[src/rtl/sipo_pkg.sv]
// Shared types and helpers for the serial-in parallel-out deserializer.
// Holds the FSM state encoding and the counter-width function.
package sipo_pkg;

    typedef enum logic {
        IDLE  = 1'b0,
        SHIFT = 1'b1
    } state_t;

    function automatic int clog2(input int v);
        int r;
        r = 0;
        for (int i = 0; i < 31; i++) begin
            if ((1 << i) < v) begin
                r = i + 1;
            end
        end
        return r;
    endfunction

endpackage

[src/rtl/sipo_deser_if.sv]
// Output handshake bundle of the deserializer.
// Ports: dout (word), dout_valid (word pending), dout_ready (consumer accept).
interface sipo_deser_if #(
    parameter int WIDTH = 4
);
    logic [WIDTH-1:0] dout;
    logic             dout_valid;
    logic             dout_ready;

    modport master (
        output dout,
        output dout_valid,
        input  dout_ready
    );

    modport slave (
        input  dout,
        input  dout_valid,
        output dout_ready
    );
endinterface

[src/rtl/sipo_shreg.sv]
// WIDTH-bit shift register with sample enable, sync clear and frame restart.
// Ports: clk, clr, en, first, din in; q (held word), shifted (word after this sample).
module sipo_shreg #(
    parameter int WIDTH     = 4,
    parameter bit MSB_FIRST = 1'b1
) (
    input  logic             clk,
    input  logic             clr,
    input  logic             en,
    input  logic             first,
    input  logic             din,
    output logic [WIDTH-1:0] q,
    output logic [WIDTH-1:0] shifted
);
    localparam logic [WIDTH-2:0] ZERO = '0;

    // "first" drops any partial bits so a restarted frame begins clean.
    always_comb begin
        shifted = q;
        if (MSB_FIRST) begin
            shifted = first ? {ZERO, din} : {q[WIDTH-2:0], din};
        end else begin
            shifted = first ? {din, ZERO} : {din, q[WIDTH-1:1]};
        end
    end

    always_ff @(posedge clk) begin
        if (clr) begin
            q <= '0;
        end else if (en) begin
            q <= shifted;
        end
    end
endmodule

[src/rtl/sipo_deser.sv]
// Deserializer: rebuilds WIDTH-bit words from bit_en-qualified serial data.
// Ports: clk, rst, bit_en, frame_start, sdi, err_clr in; bus (dout handshake), busy, overrun, frame_err out.
module sipo_deser
    import sipo_pkg::*;
#(
    parameter int WIDTH     = 4,
    parameter bit MSB_FIRST = 1'b1
) (
    input  logic                clk,
    input  logic                rst,
    input  logic                bit_en,
    input  logic                frame_start,
    input  logic                sdi,
    sipo_deser_if.master        bus,
    output logic                busy,
    output logic                overrun,
    output logic                frame_err,
    input  logic                err_clr
);
    localparam int CW = clog2(WIDTH) + 1;
    localparam logic [CW-1:0] LAST = CW'(WIDTH - 1);

    state_t           state;
    logic [CW-1:0]    cnt;
    logic [WIDTH-1:0] word;
    logic [WIDTH-1:0] shifted;
    logic             sample;
    logic             complete;

    assign sample   = bit_en && (state == SHIFT || frame_start);
    assign complete = bit_en && state == SHIFT && !frame_start && cnt == LAST;
    assign busy     = (state == SHIFT);

    sipo_shreg #(
        .WIDTH     (WIDTH),
        .MSB_FIRST (MSB_FIRST)
    ) u_shreg (
        .clk     (clk),
        .clr     (rst),
        .en      (sample),
        .first   (frame_start),
        .din     (sdi),
        .q       (word),
        .shifted (shifted)
    );

    always_ff @(posedge clk) begin
        if (rst) begin
            state          <= IDLE;
            cnt            <= '0;
            bus.dout       <= '0;
            bus.dout_valid <= 1'b0;
            overrun        <= 1'b0;
            frame_err      <= 1'b0;
        end else begin
            // Clear first so a coincident error event below wins.
            if (err_clr) begin
                overrun   <= 1'b0;
                frame_err <= 1'b0;
            end

            if (bit_en) begin
                unique case (state)
                    IDLE: begin
                        if (frame_start) begin
                            state <= SHIFT;
                            cnt   <= CW'(1);
                        end
                    end
                    SHIFT: begin
                        if (frame_start) begin
                            frame_err <= 1'b1;
                            cnt       <= CW'(1);
                        end else if (cnt == LAST) begin
                            state <= IDLE;
                            cnt   <= '0;
                        end else begin
                            cnt <= cnt + CW'(1);
                        end
                    end
                    default: begin
                        state <= IDLE;
                        cnt   <= '0;
                    end
                endcase
            end

            // The just-finished word may replace one being accepted now.
            if (complete) begin
                if (!bus.dout_valid || bus.dout_ready) begin
                    bus.dout       <= shifted;
                    bus.dout_valid <= 1'b1;
                end else begin
                    overrun <= 1'b1;
                end
            end else if (bus.dout_valid && bus.dout_ready) begin
                bus.dout_valid <= 1'b0;
            end
        end
    end

    logic unused;
    assign unused = ^word;
endmodule

[src/flat_wrapper.sv]
// flat-port wrapper written by rule: the top's interface ports become plain ports
module sipo_deser_flat import sipo_pkg::*;
#(
    parameter int WIDTH     = 4,
    parameter bit MSB_FIRST = 1'b1
)
  (clk, rst, bit_en, frame_start, sdi, busy, overrun, frame_err, err_clr, bus_dout, bus_dout_valid, bus_dout_ready);
  sipo_deser_if #(.WIDTH(WIDTH)) bus_i ();
  input  logic clk;
  input  logic rst;
  input  logic bit_en;
  input  logic frame_start;
  input  logic sdi;
  output logic busy;
  output logic overrun;
  output logic frame_err;
  input  logic err_clr;
  output wire logic [$bits(bus_i.dout)-1:0] bus_dout;
  output wire logic [$bits(bus_i.dout_valid)-1:0] bus_dout_valid;
  input wire logic [$bits(bus_i.dout_ready)-1:0] bus_dout_ready;
  assign bus_dout = bus_i.dout;
  assign bus_dout_valid = bus_i.dout_valid;
  assign bus_i.dout_ready = bus_dout_ready;
  sipo_deser #(.WIDTH(WIDTH), .MSB_FIRST(MSB_FIRST)) u_core (.clk(clk), .rst(rst), .bit_en(bit_en), .frame_start(frame_start), .sdi(sdi), .bus(bus_i), .busy(busy), .overrun(overrun), .frame_err(frame_err), .err_clr(err_clr));
endmodule
[config.mk]
export PLATFORM = ihp-sg13g2
export DESIGN_NAME = sipo_deser_flat
export DESIGN_NICKNAME = d
export VERILOG_FILES = /design/src/rtl/sipo_pkg.sv /design/src/rtl/sipo_deser_if.sv /design/src/rtl/sipo_shreg.sv /design/src/rtl/sipo_deser.sv /design/src/flat_wrapper.sv
export SDC_FILE = /design/constraint.sdc
export NUM_CORES = 1
export LEC_CHECK = 0
export BUFFER_PORTS_ARGS = -buffer_cell sg13g2_buf_2
export CAP_MARGIN = 30
export CORE_MARGIN = 24
export CORE_UTILIZATION = 25
export DETAILED_ROUTE_END_ITERATION = 10
export GPL_ROUTABILITY_DRIVEN = 0
export PLACE_DENSITY = 0.4
export SYNTH_ARGS = -nofsm -noshare
export SYNTH_HDL_FRONTEND = slang
export SYNTH_SLANG_ARGS = --single-unit
[constraint.sdc]
create_clock -name clk -period 3 [get_ports clk]
set_clock_uncertainty 0.15 [all_clocks]
set_input_delay 0.15 -clock clk [delete_from_list [all_inputs] [get_ports clk]]
set_output_delay 0.15 -clock clk [all_outputs]
set_load 0.02 [all_outputs]
## Word level (Yosys, flattened, before mapping)

Cells that the tools add are included.

| word-level totals | value |
|---|---|
| register bits | 14 |
| input port bits | 7 |
| output and inout port bits | 8 |
| logic and storage cells | 44 |

| operators by class | value |
|---|---|
| add/sub/neg operators | 1 |
| eq/ne operators | 3 |
| muxes and demuxes | 19 |
| bitwise gates (word level) | 1 |
| reductions and logical operators | 13 |

Operators with widths:

| cell | number |
|---|---|
| $mux 1 | 13 |
| $mux 3 | 3 |
| $pmux 3 s2 | 1 |
| $reduce_and 2->1 | 3 |
| $logic_and 1x1->1 | 5 |
| $mux 4 | 1 |
| $ne 2x2->1 const B | 2 |
| $add 3x1->3 const B | 1 |
| $eq 3x2->1 const B | 1 |
| $logic_not 1->1 | 2 |
| $logic_or 1x1->1 | 2 |
| $pmux 1 s2 | 1 |
| $reduce_bool 2->1 | 1 |
| $not 1->1 | 1 |

## Depth between registers and ports, before layout

Gate-level depths: netlist of the first run.

| depth | value |
|---|---|
| depth in word-level cells | 5 |
| gate-level depth with buffers | 3 |
| gate-level depth less buffers | 3 |

## Modules after synthesis

A second synthesis of the first run with hierarchy kept.

| second synthesis, totals | value |
|---|---|
| cell total of the unflattened synthesis | 77 |
| area, all modules | 1351.7 µm² |

Modules (own cells, without submodules):

| module | instances | cells each | area an instance (µm²) | sequential area each (µm²) |
|---|---|---|---|---|
| sipo_deser | 1 | 56 | 996.1 | 538.9 |
| sipo_shreg | 1 | 21 | 355.6 | 196.0 |

## Worst setup path before layout of the first run

Ideal clock, no wire load.

| timing path | value |
|---|---|
| path type | register to register |
| start | reg u_core.state (netlist: u_core.busy) |
| end | reg u_core.bus.dout[0] (netlist name) |
| library setup time | 122 ps |
| arrival | 851 ps |
| required time | 2728 ps |
| setup slack | 1877 ps |
| stages on the path, launching flop included | 4 |
| buffers on the path | 0 |
| clock period less this slack | 1123 ps |
| cell sequence | dfrbpq_1 > nand3_1 > nor4_2 > mux2_1 |

| on the way | value |
|---|---|
| word-level cells in the longest chain between the ends | 4 |

RTL lines:

| what | RTL line | text |
|---|---|---|
| start, declared | sipo_deser.sv:23 | `state_t state;` |
| start signal, assigned | sipo_deser.sv:49 | `state <= IDLE;` |
| start signal, assigned | sipo_deser.sv:66 | `state <= SHIFT;` |
| start signal, assigned | sipo_deser.sv:75 | `state <= IDLE;` |
| $logic_and 1x1->1 (3 in a row) | sipo_deser.sv:31 | `assign complete = bit_en && state == SHIFT && !frame_start && cnt == LAST;` |
| $reduce_and 2->1 (no line) | - |  |

Every way passes these cells.
A chain may end at the register's enable or synchronous reset.

## Worst setup path in the final report of the first run

| timing path | value |
|---|---|
| start | reg u_core.state (netlist: u_core.busy) |
| end | reg u_core.bus.dout[3] (netlist name) |

| on the way | value |
|---|---|
| word-level cells in the longest chain between the ends | 4 |

RTL lines:

| what | RTL line |
|---|---|
| $logic_and 1x1->1 (3 in a row) | sipo_deser.sv:31 |
| $reduce_and 2->1 (no line) | - |

Every way passes these cells.

==> run metrics, run 1 <==
CP Launch Type=flop; # port buffers=14; Routed WL per cell=around 21 um; Max Freq=approximately 820 MHz; vias in the first global route=535; Rel. slew slack=0.893; Final setup violation count=0; Core Util, Final=0.316; top cells by area, synth=dfrbpq_1 55%, mux2_1 7.3%, nor2b_1 5.8%, a21oi_1 5.1%, nand2_1 3.5%; WHS=between 20 and 25 ps; CTS tree=done; DRT Pass-1 Iters=3; largest net degree at the start of global routing=9; Hold-fix buffers, CTS=0; CP required=2910 ps; cell leakage power=0.205 uW; ratio of cells with drive above 1 in the final layout=0.202; DRC viols=0; antenna violations before repair=0; Tmin final=between 1000 and 1500 ps; Nets=108; outcome=completed; IO Pins=15; Initial Util=0.260; Setup Buffers After CTS=0; Fill cells=340; final instance area=between 0.0015 and 0.002 mm2; total number of vias=534; Synth top area share=0.550; post-synthesis cell count=68; die area=0.0141 mm2; total routed wirelength=about 2100 um; RSZ-0062 raised after global routing=no; dpl hpwl=between 1500 and 2000 um; Worst-path clk slew=around 50 ps; Fin. Hold Viols=0; cts repair resizes=0; Antenna Nets Post-Route=0; clock buffer count from CTS=3; synth warn=1; Vias per Instance=5.39; CTS Root Buffer Type=buf_4; fin crit share=0.407; Area Growth Syn to Fin=21.8%; first-pass GRT wire length=approximately 3300 um; Clock Latency Late Sink=between 150 and 200 ps; VDD IR max=0.826 mV; Mapped Area=between 0.001 and 0.0015 mm2; Least-Margin Pin Slew=around 270 ps; Horiz. Die Dim=~120 um; sequential area share after synthesis=0.550; Die H=between 100 and 150 um; Synth Area per Inst=around 18 um2; Overflow after GRT=0; Register Area=686 um2; tapcell count=0; # H-tree levels=1; Total GRT Usage=0.0217; Sink Count=14; multi-input logic area=524 um2; cell row count=18; Pwr Density=approximately 230 mW/mm2; Yosys reg bits=14; # diodes=0; clk buf depth=2; setup_tns=0 ps; Cell Area, Placed=approximately 0.0015 mm2; cell type with the highest aggregate area in the netlist=dfrbpq_1; Pins Over Slew Limit=0; hold path depth=3; WP data arrival=around 1100 ps; reg2reg path depth=4; min-delay worst type=input pin to flop; core area=0.00480 mm2; Max FO, Critical Path=6; max-fanout violation count=0; initial DRC count=38; Yosys cell types=22; max-cap check violation count=0; WS Path Type=flop to flop; crit end category=flop
## stage by stage
stage	total power (uW)	cells	setup WS [ps]
after floorplan	270	81	1880
after global placement	279	96	1800
after detailed placement	279	96	1790
after CTS	354	99	1770
after global routing	363	99	1680
final	350	99	1780
## logic make-up (layout without fill, tap and decap cells)
kind of cell / after synthesis / after routing / synth area share
muxes: 5 / 5 / 0.0728
and+or+nand+nor: 32 / 32 / 0.266
other: 1 / 14 / 0.00582
AOI/OAI and AO/OA: 11 / 11 / 0.0815
DFF: 14 / 14 / 0.550
buffers and inverters: 5 / 23 / 0.0233
## area by class of cell
| class | instances | share of cell area |
|---|---|---|
| Timing Repair Buffer | 16 | 0.0932 |
| Multi-Input combinational cell | 48 | 0.345 |
| Clock buffer | 3 | 0.0287 |
| Sequential cell | 14 | 0.452 |
| Inverter | 4 | 0.0143 |
| Tie cell | 14 | 0.0669 |
## synth_stat cells
cell / n
a21oi_1: 7
a22oi_1: 1
and2_1: 1
and3_1: 3
and4_1: 1
buf_1: 1
dfrbpq_1: 14
inv_1: 4
mux2_1: 5
nand2_1: 6
nand2b_1: 2
nand2b_2: 1
nand3_1: 2
nand3b_1: 1
nand4_1: 2
nor2b_1: 8
nor3_1: 2
nor4_2: 1
o21ai_1: 3
or3_2: 1
or4_1: 1
tiehi: 1
## where the power goes
group / switching, uW / internal, uW
sequential: 1.69 / 255
clock: 37.9 / 36.9
combinational: 11.6 / 6.90
total: 51.3 / 299
## sequential cells by signal, summed over array words and instances, names as in the netlist
| name | count |
|---|---|
| u_core.overrun | 1 |
| u_core.cnt | 3 |
| u_core.bus.dout_valid | 1 |
| u_core.bus.dout | 4 |
| u_core.busy | 1 |
| u_core.frame_err | 1 |
| u_core.u_shreg.q | 3 |
## final timing paths
| check | startpoint | endpoint | slack, ps |
|---|---|---|---|
| max | u_core.busy | u_core.bus.dout[3] | 1780 |
| min | err_clr | u_core.overrun | 20 |
| max reg2reg | u_core.busy | u_core.bus.dout[3] | 1780 |
| min reg2reg | u_core.cnt[2] | u_core.cnt[2] | 130 |
## layout by cell type, fill, tap and decap left out, types with 3 or more instances in the layout
cell type,n
a21oi_1,7
and3_1,3
buf_2,14
buf_4,3
dfrbpq_1,14
inv_1,4
mux2_1,5
nand2_1,6
nor2b_1,8
o21ai_1,3
tiehi,14
## critical path: stages (launching register included)
cell      delay, ps
dfrbpq_1        210
buf_1           130
nand3_1         150
nor4_2          250
mux2_1          220
## layer usage
metal	part of all wire	vias to the layer above	routed length (um)	GRT usage
Metal5	0	-	0	0
Metal4	0.0063	0	13	0
Metal3	0.42	2	872	0.0327
Metal2	0.57	233	1190	0.0573
Metal1	-	299	-	-
No activity file was read; power rests on OpenSTA's default activity.
==> run 2: changes to the inputs <==
PLACE_DENSITY = 0.42   (was 0.4)
clock period = 1.05 ns   (was 3 ns; I/O delays follow)
==> run metrics, run 2 (synthesis gave the netlist of run 1 again) <==
DRT Pass-1 Iters=2; WP data arrival=a little under 1000 ps; Rel. slew slack=0.906; CP Launch Type=flop; Horiz. Die Dim=between 100 and 150 um; cell row count=18; max reg flops=4; cts repair resizes=0; max incr delay on CP=200 ps; Fill cells=between 300 and 400; Sink Count=14; Least-Margin Pin Slew=roughly 240 ps; # H-tree levels=1; Power, Total=1040 uW; switch share=0.151; Fin. Hold Viols=0; Antenna Nets Post-Route=0; Die H=approximately 120 um; ratio of cells with drive above 1 in the final layout=0.193; most frequent cells in the layout=15 x buf_2, 14 x tiehi, 13 x dfrbpq_1; top flop regs=u_core.bus.dout (4), u_core.cnt (3), u_core.u_shreg.q (3); RSZ-0062 raised after global routing=yes; die area=0.0141 mm2; Sw Pwr=roughly 160 uW; Max Freq=about 950 MHz; Nets=122; placed cells=102; Pins Over Slew Limit=0; WS Path Type=flop to flop; largest register by flop count=u_core.bus.dout; first-pass GRT wire length=between 3000 and 4000 um; internal cell power=just under 900 uW; fin worst setup slack=-3.82 ps; Pwr Density=a little over 600 mW/mm2; tapcell count=0; part of the power in registers=0.704; Non-Filler Instances=between 100 and 150; crit-path cells=nand3_1 > nor4_2 > buf_2 > mux2_1; cell leakage power=just under 0.2 uW; IO Pins=15; Clock power frac=0.223; crit end category=flop; clk buf depth=2; Total GRT Usage=0.0242; total number of vias=583; max-cap check violation count=0; Vias per Instance=between 5 and 6; CTS Root Buffer Type=buf_4; dpl hpwl=1850 um; Area Growth Syn to Fin=36.7%; vias in the first global route=about 630; Max FO, Critical Path=4; VDD IR max=about 2.1 mV; # port buffers=14; core area=between 0.004 and 0.005 mm2; largest net degree at the start of global routing=9; total routed wirelength=around 2300 um; # diodes=0; Overflow after GRT=0; Clock Latency Late Sink=approximately 180 ps; worst r2r src=u_core.busy; Routed WL per cell=20.3 um; multi-input logic area=between 500 and 600 um2; DRC viols=0; max-fanout violation count=0; initial DRC count=between 40 and 50; min-delay worst type=input pin to flop; Register Area=roughly 700 um2; CP required=960 ps; Initial Util=0.260; Tmin final=approximately 1100 ps; slowest stage cell, crit path=dfrbpq_2; Final setup violation count=2; antenna violations before repair=0; clock buffer count from CTS=3; HP Start=bit_en; Worst Setup SP=u_core.busy; fin crit share=1.00; most common cell after layout, fill and taps aside=buf_2; Worst-path clk slew=roughly 50 ps; Comb power frac=0.074; failing checks=setup timing; outcome=complete, but fails checks; CTS tree=done
## run 2: cell types whose count changed in the layout (fill, tap and decap cells not counted), sizes merged
cell / change
buf: +7
dlygate4sd3: +8
## run 2: path summary, 6_finish.rpt
check | end | slack (ps) | cells past startpoint
min reg2reg | u_core.cnt[2] | 130 | 2
max | u_core.bus.dout[3] | -4 | 4
max reg2reg | u_core.bus.dout[3] | -4 | 4
min | u_core.cnt[0] | 20 | 3
## run 2: power by group through the flow
stage / clock [uW] / sequential (uW) / combinational (uW)
CTS: 242 / 732 / 77.4
finish: 232 / 732 / 76.6
floorplan: 0 / 747 / 26.5
global route: 263 / 731 / 84.6
global placement: 0 / 744 / 57.8
detailed placement: 0 / 744 / 57.5
## run 2: area by class of cell
class                           count  area share
Multi-Input combinational cell     48       0.308
Sequential cell                    14       0.404
Tie cell                           14      0.0596
Inverter                            4      0.0128
Clock buffer                        4      0.0298
Timing Repair Buffer               30       0.186
## run 2: routing by layer
metal   up-vias  track usage  part of all wire  wire length (um)
Metal4        0            0            0.0091                21
Metal5        -            0                 0                 0
Metal2      249       0.0680              0.59              1370
Metal3        6       0.0332              0.40               929
Metal1      328            -                 -                 -
## run 2: per-stage QoR
stage,utilization,area (um2),TNS (ps),setup WS [ps],hold WS (ps)
floorplan,-,1340,-227,-56.9,8.34
global route,0.355,1700,-260,-67.2,37.5
detailed placement,0.317,1520,-2.85,-2.38,93.8
CTS,0.358,1720,-1.95,-1.95,22.2
global placement,0.317,1520,0,26.3,101
finish,0.355,1700,-5.87,-3.82,24.7
## run 2: timing repair
action | in CTS | in global routing
setup endpoints to repair | 4 | 7
endpoints found under the hold margin | 10 | 0
setup buffers | 2 | 0
hold buffers | 8 | 0
pin swaps | 2 | 2
## run 2: worst max-delay path, delay by kind of cell, from the launching register on
kind,cells,cell delay (ps)
DFF,1,200
and+or+nand+nor,2,290
muxes,1,170
buffers and inverters,1,130
